**src/rtl/ds_adc_pkg.sv**
```systemverilog
`default_nettype none
// ----------------------------------------------------------------------------
// ds_adc_pkg : shared types and elaboration helpers for ds_comp_adc_array
// Rev 1.0
// ----------------------------------------------------------------------------
package ds_adc_pkg;

  localparam int MAX_CHANNELS = 8;

  typedef enum logic [0:0] {
    ST_IDLE  = 1'b0,
    ST_SHIFT = 1'b1
  } ser_state_e;

  // Bits needed for an unsigned 1-bit-input CIC output: order*log2(R) growth plus the input bit.
  function automatic int cic_min_width(input int stages, input int decim);
    return stages * $clog2(decim) + 1;
  endfunction

endpackage
`default_nettype wire

```
**src/rtl/ds_cic_decimator.sv**
```systemverilog
`default_nettype none
// ----------------------------------------------------------------------------
// ds_cic_decimator : single-channel CIC filter driven by a shared decimation tick
// Rev 1.0
// ----------------------------------------------------------------------------
module ds_cic_decimator
  import ds_adc_pkg::*;
#(
  parameter int STAGES = 2,
  parameter int WIDTH  = 13
) (
  input  logic             clk,
  input  logic             rst_n,
  input  logic             i_bit,
  input  logic             i_tick,
  output logic [WIDTH-1:0] o_filt
);

  logic [WIDTH-1:0] r_int  [STAGES];
  logic [WIDTH-1:0] r_dly  [STAGES];
  logic [WIDTH-1:0] w_comb [STAGES+1];

  always_comb begin
    w_comb[0] = r_int[STAGES-1];
    for (int k = 0; k < STAGES; k++) begin
      w_comb[k+1] = w_comb[k] - r_dly[k];
    end
  end

  // Modulo-2^WIDTH wrap in the integrators is intentional; the combs cancel it.
  always_ff @(posedge clk or negedge rst_n) begin
    if (!rst_n) begin
      for (int k = 0; k < STAGES; k++) begin
        r_int[k] <= '0;
        r_dly[k] <= '0;
      end
      o_filt <= '0;
    end else begin
      r_int[0] <= r_int[0] + {{(WIDTH-1){1'b0}}, i_bit};
      for (int k = 1; k < STAGES; k++) begin
        r_int[k] <= r_int[k] + r_int[k-1];
      end
      if (i_tick) begin
        for (int k = 0; k < STAGES; k++) begin
          r_dly[k] <= w_comb[k];
        end
        o_filt <= w_comb[STAGES];
      end
    end
  end

endmodule
`default_nettype wire

```
**src/rtl/ds_comp_adc_array.sv**
```systemverilog
`default_nettype none
// ----------------------------------------------------------------------------
// ds_comp_adc_array : N-channel delta-sigma comparator ADC with CIC and frame serialiser
// Rev 1.0
// ----------------------------------------------------------------------------
module ds_comp_adc_array
  import ds_adc_pkg::*;
#(
  parameter int CHANNELS   = 2,
  parameter int STAGES     = 2,
  parameter int DECIMATION = 32,
  parameter int WIDTH      = 13
) (
  input  logic                clk,
  input  logic                rst_n,
  input  logic [CHANNELS-1:0] cmp_in,
  output logic [CHANNELS-1:0] pdm_out,
  input  logic                trigger,
  input  logic                diff_en,
  output logic                ser_out,
  output logic                ser_valid,
  output logic                busy,
  output logic                sample_strobe,
  output logic                data_ready
);

  localparam int c_CNT_W  = $clog2(DECIMATION);
  localparam int c_WORD_W = $clog2(CHANNELS + 1);
  localparam int c_BIT_W  = $clog2(WIDTH);
  localparam int c_SCNT_W = $clog2(STAGES + 2);

  if (WIDTH < cic_min_width(STAGES, DECIMATION) + 1 ||
      (DECIMATION & (DECIMATION - 1)) != 0 ||
      CHANNELS < 2 || CHANNELS > MAX_CHANNELS) begin : g_bad_params
    $error("ds_comp_adc_array: illegal CHANNELS/STAGES/DECIMATION/WIDTH combination");
  end

  logic [CHANNELS-1:0] r_ff;
  logic [c_CNT_W-1:0]  r_cnt;
  logic                w_tick;
  logic                r_strobe;
  logic [c_SCNT_W-1:0] r_scnt;
  logic                r_ready;
  logic [WIDTH-1:0]    w_filt [CHANNELS];

  logic                r_sync1, r_sync2, r_sync3;
  logic                w_edge;
  ser_state_e          r_state, w_next;
  logic                w_accept;
  logic [WIDTH-1:0]    r_shadow [CHANNELS+1];
  logic                r_diff_en;
  logic [c_WORD_W-1:0] r_word;
  logic [c_BIT_W-1:0]  r_bit;
  logic [c_WORD_W-1:0] w_last_word;
  logic                w_last_bit;

  assign pdm_out       = ~r_ff;
  assign w_tick        = (r_cnt == c_CNT_W'(DECIMATION - 1));
  assign sample_strobe = r_strobe;
  assign data_ready    = r_ready;

  always_ff @(posedge clk or negedge rst_n) begin
    if (!rst_n) begin
      r_ff     <= '1;
      r_cnt    <= '0;
      r_strobe <= 1'b0;
      r_scnt   <= '0;
      r_ready  <= 1'b0;
    end else begin
      r_ff     <= cmp_in;
      r_cnt    <= r_cnt + 1'b1;
      r_strobe <= w_tick;
      // The pipeline needs STAGES+1 outputs before the comb delays hold real history.
      if (r_strobe && !r_ready) begin
        if (r_scnt == c_SCNT_W'(STAGES)) r_ready <= 1'b1;
        else                             r_scnt  <= r_scnt + 1'b1;
      end
    end
  end

  for (genvar g = 0; g < CHANNELS; g++) begin : g_ch
    ds_cic_decimator #(
      .STAGES (STAGES),
      .WIDTH  (WIDTH)
    ) u_cic (
      .clk    (clk),
      .rst_n  (rst_n),
      .i_bit  (r_ff[g]),
      .i_tick (w_tick),
      .o_filt (w_filt[g])
    );
  end

  always_ff @(posedge clk or negedge rst_n) begin
    if (!rst_n) begin
      r_sync1 <= 1'b0;
      r_sync2 <= 1'b0;
      r_sync3 <= 1'b0;
    end else begin
      r_sync1 <= trigger;
      r_sync2 <= r_sync1;
      r_sync3 <= r_sync2;
    end
  end

  assign w_edge      = r_sync2 & ~r_sync3;
  assign w_accept    = (r_state == ST_IDLE) && w_edge;
  assign w_last_word = r_diff_en ? c_WORD_W'(CHANNELS) : c_WORD_W'(CHANNELS - 1);
  assign w_last_bit  = (r_word == w_last_word) && (r_bit == '0);

  always_ff @(posedge clk or negedge rst_n) begin
    if (!rst_n) r_state <= ST_IDLE;
    else        r_state <= w_next;
  end

  always_comb begin
    w_next    = r_state;
    ser_out   = 1'b0;
    ser_valid = 1'b0;
    busy      = 1'b0;
    case (r_state)
      ST_IDLE: begin
        if (w_edge) w_next = ST_SHIFT;
      end
      ST_SHIFT: begin
        busy      = 1'b1;
        ser_out   = r_shadow[r_word][r_bit];
        ser_valid = (r_bit == c_BIT_W'(WIDTH - 1));
        if (w_last_bit) w_next = ST_IDLE;
      end
      default: w_next = ST_IDLE;
    endcase
  end

  // Shadows are written only on acceptance, so a frame never mixes sample periods.
  always_ff @(posedge clk or negedge rst_n) begin
    if (!rst_n) begin
      for (int c = 0; c <= CHANNELS; c++) r_shadow[c] <= '0;
      r_diff_en <= 1'b0;
      r_word    <= '0;
      r_bit     <= '0;
    end else if (w_accept) begin
      for (int c = 0; c < CHANNELS; c++) r_shadow[c] <= w_filt[c];
      r_shadow[CHANNELS] <= w_filt[0] - w_filt[1];
      r_diff_en <= diff_en;
      r_word    <= '0;
      r_bit     <= c_BIT_W'(WIDTH - 1);
    end else if (r_state == ST_SHIFT) begin
      if (r_bit == '0) begin
        r_bit  <= c_BIT_W'(WIDTH - 1);
        r_word <= r_word + 1'b1;
      end else begin
        r_bit <= r_bit - 1'b1;
      end
    end
  end

endmodule
`default_nettype wire

```
**config.mk**
```make
export PLATFORM = ihp-sg13g2
export DESIGN_NAME = ds_comp_adc_array
export DESIGN_NICKNAME = d
export VERILOG_FILES = /design/src/rtl/ds_adc_pkg.sv /design/src/rtl/ds_cic_decimator.sv /design/src/rtl/ds_comp_adc_array.sv
export SDC_FILE = /design/constraint.sdc
export NUM_CORES = 1
export LEC_CHECK = 0
export BUFFER_PORTS_ARGS = -buffer_cell sg13g2_buf_2
export CAP_MARGIN = 30
export CORE_MARGIN = 20
export CORE_UTILIZATION = 60
export CTS_CLUSTER_SIZE = 4
export DETAILED_ROUTE_END_ITERATION = 10
export GPL_TIMING_DRIVEN = 0
export PLACE_DENSITY = 0.79
export RECOVER_POWER = 25
export REMOVE_ABC_BUFFERS = 1
export SLEW_MARGIN = 30
export SYNTH_ARGS = -nofsm -noshare
export SYNTH_HDL_FRONTEND = slang
export SYNTH_SLANG_ARGS = --single-unit
```
**constraint.sdc**
```tcl
create_clock -name clk -period 3.3 [get_ports clk]
set_clock_uncertainty 0.15 [all_clocks]
set_input_delay 0 -clock clk [delete_from_list [all_inputs] [get_ports clk]]
set_output_delay 0 -clock clk [all_outputs]
set_load 0.03 [all_outputs]
```
==> results of run 1 <==
-- area by class of cell --
cell class	count	area, µm²
multi-input cells	893	9710
clock inverters	1	5.44
flip-flops and latches	191	9360
fillers	1490	10700
clock buffers	49	1500
repair buffers	102	824
inverters	58	316
-- cell usage in the layout (no fill, tap or decap), types with 23 or more instances in the layout --
master and instances:
sg13g2_dfrbpq_1 191, sg13g2_nand2_1 151, sg13g2_o21ai_1 136, sg13g2_xnor2_1 132, sg13g2_buf_1 88, sg13g2_nor2_1 71, sg13g2_inv_1 59, sg13g2_nand2b_1 46
sg13g2_xor2_1 45, sg13g2_a21oi_1 45, sg13g2_mux2_1 42, sg13g2_buf_8 33, sg13g2_nand3_1 30, sg13g2_nor2b_1 28, sg13g2_a221oi_1 27, sg13g2_nor3_1 23
-- per-stage QoR --
step,setup slack (ns),std cells
finish,0.596,1294
global route,0.297,1294
CTS,0.616,1294
detailed placement,0.638,1236
global placement,-2.00,1154
floorplan,-0.495,1142
-- worst max path at each step --
| stage | start | endpoint | slack [ns] | cells past startpoint |
|---|---|---|---|---|
| 2_1_floorplan | r_cnt[0]$_DFF_PN0_ | g_ch[0].u_cic.o_filt[11]$_DFFE_PN0P_ | -0.49 | 7 |
| 3_3_place_gp | r_cnt[0]$_DFF_PN0_ | g_ch[0].u_cic.o_filt[11]$_DFFE_PN0P_ | -2.00 | 7 |
| 3_5_place_dp | g_ch[1].u_cic.r_int[1]$_DFF_PN0_ | g_ch[1].u_cic.o_filt[11]$_DFFE_PN0P_ | 0.64 | 14 |
| 4_1_cts | g_ch[0].u_cic.r_dly[13]$_DFFE_PN0P_ | g_ch[0].u_cic.o_filt[11]$_DFFE_PN0P_ | 0.62 | 13 |
| 5_1_grt | g_ch[1].u_cic.r_int[0]$_DFF_PN0_ | g_ch[1].u_cic.o_filt[11]$_DFFE_PN0P_ | 0.30 | 14 |
| 6_report | g_ch[1].u_cic.r_int[0]$_DFF_PN0_ | g_ch[1].u_cic.o_filt[11]$_DFFE_PN0P_ | 0.60 | 14 |
-- layer usage --
layer   GRT usage  vias up
Metal1          -     4413
Metal2      0.216     3656
Metal3      0.128      123
Metal4          0        0
Metal5          0        -
-- power by group through the flow --
stage	clock, W	sequential (W)	combinational [W]
4_1_cts	0.00216	0.00471	0.00475
3_3_place_gp	0	0.00481	0.00443
3_5_place_dp	0	0.00473	0.00469
6_report	0.00214	0.00471	0.00476
5_1_grt	0.00225	0.00479	0.00530
2_1_floorplan	0	0.00465	0.00386
-- cells in the mapped netlist (11+ instances only) --
| cell type | n | area share |
|---|---|---|
| sg13g2_a21o_1 | 18 | 0.011 |
| sg13g2_a21oi_1 | 45 | 0.020 |
| sg13g2_a221oi_1 | 27 | 0.020 |
| sg13g2_a22oi_1 | 11 | 0.0059 |
| sg13g2_and2_1 | 21 | 0.0095 |
| sg13g2_buf_1 | 78 | 0.028 |
| sg13g2_dfrbpq_1 | 191 | 0.47 |
| sg13g2_inv_1 | 58 | 0.016 |
| sg13g2_mux2_1 | 42 | 0.038 |
| sg13g2_nand2_1 | 151 | 0.055 |
| sg13g2_nand2b_1 | 46 | 0.021 |
| sg13g2_nand3_1 | 30 | 0.014 |
| sg13g2_nor2_1 | 71 | 0.026 |
| sg13g2_nor2b_1 | 28 | 0.013 |
| sg13g2_nor3_1 | 23 | 0.010 |
| sg13g2_nor4_1 | 11 | 0.0060 |
| sg13g2_o21ai_1 | 136 | 0.061 |
| sg13g2_or2_1 | 15 | 0.0068 |
| sg13g2_xnor2_1 | 132 | 0.095 |
| sg13g2_xor2_1 | 45 | 0.033 |
-- sequential cells by signal, summed over array words and instances, names as in the netlist --
| register | cells |
|---|---|
| data_ready | 1 |
| r_shadow | 39 |
| r_scnt | 2 |
| r_sync3 | 1 |
| g_ch.u_cic.r_int | 52 |
| r_sync1 | 1 |
| r_bit | 4 |
| g_ch.u_cic.r_dly | 52 |
| r_cnt | 5 |
| r_diff_en | 1 |
| sample_strobe | 1 |
| r_ff | 2 |
| r_state | 1 |
| r_sync2 | 1 |
| g_ch.u_cic.o_filt | 26 |
| r_word | 2 |
-- timing repair --
action | 4_1_cts | 5_1_grt
endpoints found under the hold margin | 8 | 0
hold buffers | 8 | 0
endpoints found under the setup margin | 0 | 0
setup buffers | 0 | 0
-- logic make-up (layout without fill, tap and decap cells) --
| family | after synthesis | count (layout) | synth area share |
|---|---|---|---|
| xor gates and xnor gates | 177 | 177 | 0.128 |
| and+or+nand+nor | 426 | 426 | 0.179 |
| AOI/OAI and AO/OA | 238 | 238 | 0.119 |
| muxes | 52 | 52 | 0.0569 |
| buffers and inverters | 145 | 210 | 0.0508 |
| DFF | 191 | 191 | 0.466 |
==> impl_metrics.toml, run 1 <==
[grt]
global_route_wire_length_before_repair_um = 50200
grt-ovfl-total = 0
antenna_found_initial = 0
number_of_global_route_vias_before_repair = 8269
all_layer_gr_usage = 0.0836
grt_max_degree = 17

[die]
io_pins = 13
rows = 47
fp.dieH_um = 223
num_tap_cells = 0
dieArea_um2 = 49700
core-area_um2 = 32400
initial_core_util = 0.620
dieWidth_um = 223

[logic_synthesis]
synth-main-ff-cell = "sg13g2_dfrbpq_1"
yosys_warnings = 1
ys_ff_latch = 191
synthesis.area_um2 = 20100
yosysUniqueCellTypes = 35
syn-instance-count = 1229
synth-seq-area-share = 0.466
avg_synthesized_cell_area_um2 = 16.3

[finish]
fin_area_um2 = 21700
final_util = 0.670
finish.net_count = 1301
layout-drive-gt1-share = 0.0471
insertedDiodeCount = 0
area_growth_syn_to_layout_pct = 8.10

[placement]
detailed_place.area_um2 = 20100
routabilityCongestion = 0.463
buffer_ports.inserted = 12
dpl.hpwl_um = 21700

[route]
dr.first_iter.drc_count = 417
wire_per_inst_um = 23.3
routed_wl_um = 30100
antenna_violating_nets_post_route = 0
metal2_length_um = 16700
num_vias = 8192
detail_route.first_pass.iterations = 4
wl_metal4_um = 675
vias_per_cell = 6.33
dr.max_layer_used = "Metal4"
route.detailed.drc = 0
wl_metal3_um = 12700

[sta]
finalHoldViolCount = 0
fin_hold_ws_ns = 0.0469
finalSetupTns_ns = 0
number_of_max_fanout_violations_in_the_final_report = 1
rsz0062_at_grt = "false"
setup_viol = 0
period_share = 0.819
period_needed_ns = 2.70
maxSlewViolCount = 0
max_slew_headroom = 0.823
achievable-frequency_mhz = 370
tightestPinTransition_ns = 0.445

[critical_path]
r2r_setup_slack_ns = 0.60
worstPathCellList = "buf_1, nand2b_2, a221oi_1, a221oi_1, nor2_1, xnor2_1, nor2b_1, nor4_1, or4_1, a221oi_1, nor3_1, nor4_2, xnor2_1, o21ai_1"
crit_path_start_kind = "register"
cells_on_worst_reg2reg_path = 14
worstPathMaxFanout = 8
timing_worst_setup_path_type = "reg2reg"
cp_top_family = "simple AND/OR/NAND/NOR gates"
required_ns = 3.39
arrival_time_at_the_worst_endpoint_ns = 2.80
path_common_cell = "sg13g2_a221oi_1"
worst_r2r_startpoint = "g_ch[1].u_cic.r_int[0]$_DFF_PN0_"
cpMaxStageDelayCell = "sg13g2_a221oi_1"
cpPeakStageDelay_ns = 0.28
r2r-end = "g_ch[1].u_cic.o_filt[11]$_DFFE_PN0P_"
crit_path_end_kind = "register"
critical_path.n_buffers_inverters = 1

[min_path]
hold_path_class = "reg2reg"
worstHoldPathCells = 0
timing.hold.worst.start = "r_sync1$_DFF_PN0_"
min_to = "r_sync2$_DFF_PN0_"

[clock_network]
latest_clock_arrival_within_the_worst_skew_pair_ns = 0.37
ctsLongestPathBuffers = 3
cts_resized = 0
clkSlewWorstSetupHoldPaths_ns = 0.03
cts-htree-levels = 5
clock_sinks = 191
cts-buffers-inserted = 49
clock_tree.root_cell = "sg13g2_buf_8"
tritoncts = "built"

[pwr]
report.power.total_w = 0.0116
switchingPower_w = 0.00377
clock_group_share_of_total_power = 0.184
power.share.sequential = 0.405
swShare = 0.325
peakVddDrop_mv = 6.88
combPwrFrac = 0.410
leakage_power_figure_nw = 821
p_int_w = 0.00784
pwr_density_cell_nw_per_um2 = 535

[outcome]
failed_checks = "max-fanout violations"
result_of_the_run = "complete, but fails checks"

[job]
max-cap-violations = 0
Note: power is estimated with default switching activity, not from simulation.
==> inputs of run 2 (changes only) <==
clock period = 2.51 ns   (was 3.3 ns; I/O delays follow)
==> run 2 against run 1 <==
  * The run still ends with max-fanout violations unresolved
  * Critical path depth up 2
  * Non-clock buffer count increased by 52
  * Fmax increased by 11%
  * Die area is the same
  * Utilization up 1.9 points
  * Via count up 2.9%
  * First-iteration DRC count decreased by 7.2%
  * Register-to-register slack worse by 0.52 ns
  * Wire length increased by 3.6%
==> impl_metrics.toml, run 2 (synthesis gave the netlist of run 1 again) <==
[sta]
finalHoldViolCount = 0
rsz0062_at_grt = "true"
max_slew_headroom = 0.872
worst_slack_ns = 0.0773
tightestPinTransition_ns = 0.321
setup_viol = 0
achievable-frequency_mhz = 411
period_share = 0.969
period_needed_ns = 2.43
number_of_max_fanout_violations_in_the_final_report = 1
maxSlewViolCount = 0

[route]
wire_per_inst_um = 23.2
dr.first_iter.drc_count = 387
detail_route.first_pass.iterations = 4
num_vias = 8430
antenna_violating_nets_post_route = 0
routed_wl_um = 31200
route.detailed.drc = 0
vias_per_cell = 6.26

[die]
core-area_um2 = 32400
num_tap_cells = 0
initial_core_util = 0.620
fp.dieH_um = 223
rows = 47
io_pins = 13
dieWidth_um = 223
dieArea_um2 = 49700

[finish]
fill_cells = 1442
multiInputGateArea_um2 = 9880
fin_cells = 1346
layout-drive-gt1-share = 0.0780
finish.net_count = 1353
layout_common_cells = "sg13g2_dfrbpq_1 (181), sg13g2_nand2_1 (149), sg13g2_o21ai_1 (136)"
area_growth_syn_to_layout_pct = 11.1
insertedDiodeCount = 0
largestRegisters = "g_ch.u_cic.r_dly x52, g_ch.u_cic.r_int x52, r_shadow x39"
mostFrequentLayoutCell = "sg13g2_dfrbpq_1"
layout.area.seq_um2 = 9380

[clock_network]
tritoncts = "built"
clock_tree.root_cell = "sg13g2_buf_8"
latest_clock_arrival_within_the_worst_skew_pair_ns = 0.37
cts-htree-levels = 5
cts-buffers-inserted = 49
ctsLongestPathBuffers = 3
clock_sinks = 191
clkSlewWorstSetupHoldPaths_ns = 0.03

[outcome]
result_of_the_run = "complete, but fails checks"
failed_checks = "max-fanout violations"

[grt]
globalRoute.busiestLayer = "Metal2"
grt_util_metal2 = 0.219
antenna_found_initial = 0
grt_max_degree = 17
use_metal3 = 0.129
global_route_wire_length_before_repair_um = 50700
all_layer_gr_usage = 0.0844
metal4_track_utilization_from_global_routing = 0
grt-ovfl-total = 0
number_of_global_route_vias_before_repair = 8323

[job]
max-cap-violations = 0

[critical_path]
timing_worst_setup_path_type = "reg2reg"
arrival_time_at_the_worst_endpoint_ns = 2.53
worstPathMaxFanout = 8
required_ns = 2.61
crit_path_end_kind = "register"
crit_path_start_kind = "register"

[placement]
preCtsSetupSlack_ns = -0.152
buffer_ports.inserted = 12
routabilityCongestion = 0.463
dpl.hpwl_um = 21700
placed_cells_incl_taps = 1236

[min_path]
hold_path_class = "reg2reg"
[run 2: cell count changes in the layout (fill, tap and decap cells not counted), sizes merged]
cell	change
buf	+52
[run 2: worst paths after layout]
check,start,to,slack [ns],cells after the start
worst max-delay path,g_ch[1].u_cic.r_int[1]$_DFF_PN0_,g_ch[1].u_cic.o_filt[11]$_DFFE_PN0P_,0.08,16
worst min-delay path,r_sync1$_DFF_PN0_,r_sync2$_DFF_PN0_,0.05,0
worst max register to register,g_ch[1].u_cic.r_int[1]$_DFF_PN0_,g_ch[1].u_cic.o_filt[11]$_DFFE_PN0P_,0.08,16
worst min register to register,r_sync1$_DFF_PN0_,r_sync2$_DFF_PN0_,0.05,0
max in group asynchronous,rst_n,g_ch[0].u_cic.r_int[6]$_DFF_PN0_,1.23,6
min in group asynchronous,rst_n,g_ch[1].u_cic.r_dly[9]$_DFFE_PN0P_,0.31,3
[run 2: layout make-up]
type                    count  area share
clock buffers              49      0.0674
clock inverters             1    0.000244
repair buffers            154      0.0558
flip-flops and latches    191       0.420
inverters                  58      0.0142
multi-input cells         893       0.442
[run 2: per-stage QoR]
stage	cell area (µm²)	utilization	setup TNS (ns)	hold slack [ns]
final	22300	0.689	0	0.0469
after global routing	22300	0.689	-0.476	0.0330
after global placement	19500	0.602	-133.86	-0.0567
after detailed placement	20100	0.620	-0.604	-0.0567
after floorplan	19400	-	-34.73	-0.118
after CTS	21800	0.674	-0.0518	0.0166
[run 2: critical path, stage by stage, from the launching register on]
cell and delay, ns:
sg13g2_dfrbpq_2 0.20, sg13g2_buf_8 0.09, sg13g2_xor2_1 0.12, sg13g2_buf_2 0.11, sg13g2_nor2_1 0.07, sg13g2_nor2_2 0.06, sg13g2_a21oi_2 0.07, sg13g2_o21ai_1 0.12
sg13g2_a221oi_1 0.27, sg13g2_nor4_1 0.12, sg13g2_or4_1 0.21, sg13g2_a221oi_1 0.14, sg13g2_buf_2 0.13, sg13g2_a221oi_1 0.05, sg13g2_nor4_2 0.20, sg13g2_xnor2_1 0.13
sg13g2_o21ai_1 0.07
[run 2: timing repair]
item,in CTS,in global routing
pin swaps,7,46
endpoints found under the hold margin,8,0
hold buffers,8,0
gates resized for setup,5,40
setup endpoints to repair,8,12
cloned,0,0
setup buffers,10,42
[run 2: layer usage]
layer	wire, µm	vias to the layer above
Metal5	0	-
Metal4	707	0
Metal2	17500	3779
Metal3	13000	133
Metal1	-	4518
Power of run 2 is left out: the tool's default activity adds up to more than one toggle a clock period on the data nets, which glitch-free logic cannot reach.
==> inputs of run 3 (changes only) <==
CORE_MARGIN = 35   (was 20)
==> run 3 against run 2 <==
  * The flow still finishes with violations (max-fanout violations)
  * Flip-flop and latch count unchanged
  * Non-clock buffer count increased by 16
  * Utilization about the same
  * Die area increased by 29%
  * Design area increased by 0.26%
  * Critical path type unchanged
  * Critical endpoint is now g_ch[1].u_cic.o_filt[12]$_DFFE_PN0P_
==> impl_metrics.toml, run 3 (synthesis gave the netlist of run 1 again) <==
[outcome]
result_of_the_run = "complete, but fails checks"
failed_checks = "max-fanout violations"

[route]
routed_wl_um = 31900
wire_per_inst_um = 23.4
antenna_violating_nets_post_route = 0
detail_route.first_pass.iterations = 4
route.detailed.drc = 0
dr.first_iter.drc_count = 515
num_vias = 8672
vias_per_cell = 6.37

[grt]
grt-ovfl-total = 0
grt_max_degree = 17
all_layer_gr_usage = 0.0629
number_of_global_route_vias_before_repair = 8404
global_route_wire_length_before_repair_um = 50900
antenna_found_initial = 0

[sta]
period_share = 0.980
max_slew_headroom = 0.879
fin_hold_ws_ns = 0.0357
finalHoldViolCount = 0
period_needed_ns = 2.46
maxSlewViolCount = 0
tightestPinTransition_ns = 0.304
achievable-frequency_mhz = 407
number_of_max_fanout_violations_in_the_final_report = 1
rsz0062_at_grt = "true"
setup_viol = 0

[critical_path]
arrival_time_at_the_worst_endpoint_ns = 2.55
crit_path_start_kind = "register"
timing_worst_setup_path_type = "reg2reg"
worstPathMaxFanout = 7
cells_on_worst_reg2reg_path = 14
required_ns = 2.60
crit_path_end_kind = "register"

[job]
max-cap-violations = 0

[finish]
final_util = 0.689
fin_area_um2 = 22400
layout-drive-gt1-share = 0.0742
fill_cells = 1436
layout_common_cells = "sg13g2_dfrbpq_1 (182), sg13g2_nand2_1 (149), sg13g2_buf_1 (146)"
mostFrequentLayoutCell = "sg13g2_dfrbpq_1"
insertedDiodeCount = 0
area_growth_syn_to_layout_pct = 11.4
finish.net_count = 1369
largestRegisters = "g_ch.u_cic.r_dly x52, g_ch.u_cic.r_int x52, r_shadow x39"

[die]
num_tap_cells = 0
rows = 47
core-area_um2 = 32500
initial_core_util = 0.618
dieWidth_um = 253
dieArea_um2 = 64000
fp.dieH_um = 253
io_pins = 13

[placement]
buffer_ports.inserted = 12
dpl.hpwl_um = 22100
detailed_place.area_um2 = 20100
routabilityCongestion = 0.474

[clock_network]
clock_tree.root_cell = "sg13g2_buf_8"
clkSlewWorstSetupHoldPaths_ns = 0.03
latest_clock_arrival_within_the_worst_skew_pair_ns = 0.37
cts-buffers-inserted = 49
cts-htree-levels = 5
tritoncts = "built"
ctsLongestPathBuffers = 3
clock_sinks = 191

[min_path]
hold_path_class = "in2reg"
worstHoldPathCells = 3
## run 3: cell count changes in the layout (fill, tap and decap cells not counted), sizes merged
cell  delta
buf     +16
## run 3: path summary, 6_finish.rpt
kind                                                  startpoint                                    to  slack (ns)
min in group asynchronous                                  rst_n              r_shadow[20]$_DFFE_PN0P_        0.36
worst min register to register                 r_sync1$_DFF_PN0_                     r_sync2$_DFF_PN0_        0.05
worst max-delay path            g_ch[1].u_cic.r_int[3]$_DFF_PN0_  g_ch[1].u_cic.o_filt[12]$_DFFE_PN0P_        0.05
worst min-delay path                                     diff_en                 r_diff_en$_DFFE_PN0P_        0.04
worst max register to register  g_ch[1].u_cic.r_int[3]$_DFF_PN0_  g_ch[1].u_cic.o_filt[12]$_DFFE_PN0P_        0.05
max in group asynchronous                                  rst_n                    r_cnt[1]$_DFF_PN0_        1.05
## run 3: through the flow
step,TNS (ns),setup slack (ns),instances
floorplan,-34.73,-1.28,1142
global placement,-138.03,-2.84,1154
detailed placement,-0.579,-0.145,1235
CTS,-0.0263,-0.0263,1306
global route,-0.386,-0.0894,1362
finish,0,0.0510,1362
## run 3: layout make-up
type | instances | area (µm²) | area share
Multi-Input combinational cell | 893 | 9830 | 0.439
Inverter | 58 | 319 | 0.0143
Sequential cell | 191 | 9370 | 0.419
Timing Repair Buffer | 170 | 1350 | 0.0603
Clock buffer | 49 | 1500 | 0.0672
Clock inverter | 1 | 5.44 | 0.000243
## run 3: routing by layer
layer | GRT usage | wire, µm
Metal2 | 0.162 | 17400
Metal3 | 0.0950 | 13200
Metal4 | 0.00106 | 1260
Metal5 | 0 | 24
## run 3: critical path: stages (launching register included)
cell and delay, ns:
sg13g2_dfrbpq_1 0.27, sg13g2_inv_1 0.12, sg13g2_a221oi_1 0.13, sg13g2_a21oi_1 0.12, sg13g2_nand2_1 0.07, sg13g2_xor2_1 0.11
sg13g2_a221oi_1 0.26, sg13g2_nor4_1 0.09, sg13g2_or4_1 0.23, sg13g2_a221oi_1 0.18, sg13g2_buf_2 0.13, sg13g2_a221oi_1 0.05
sg13g2_nor4_2 0.22, sg13g2_or2_1 0.12, sg13g2_nand4_1 0.08
## run 3: timing repair
item,in CTS,in global routing
endpoints found under the hold margin,6,0
setup endpoints to repair,7,12
setup buffers,13,56
pin swaps,11,51
hold buffers,8,0
gates resized for setup,5,31
Power of run 3 is left out for the same reason.
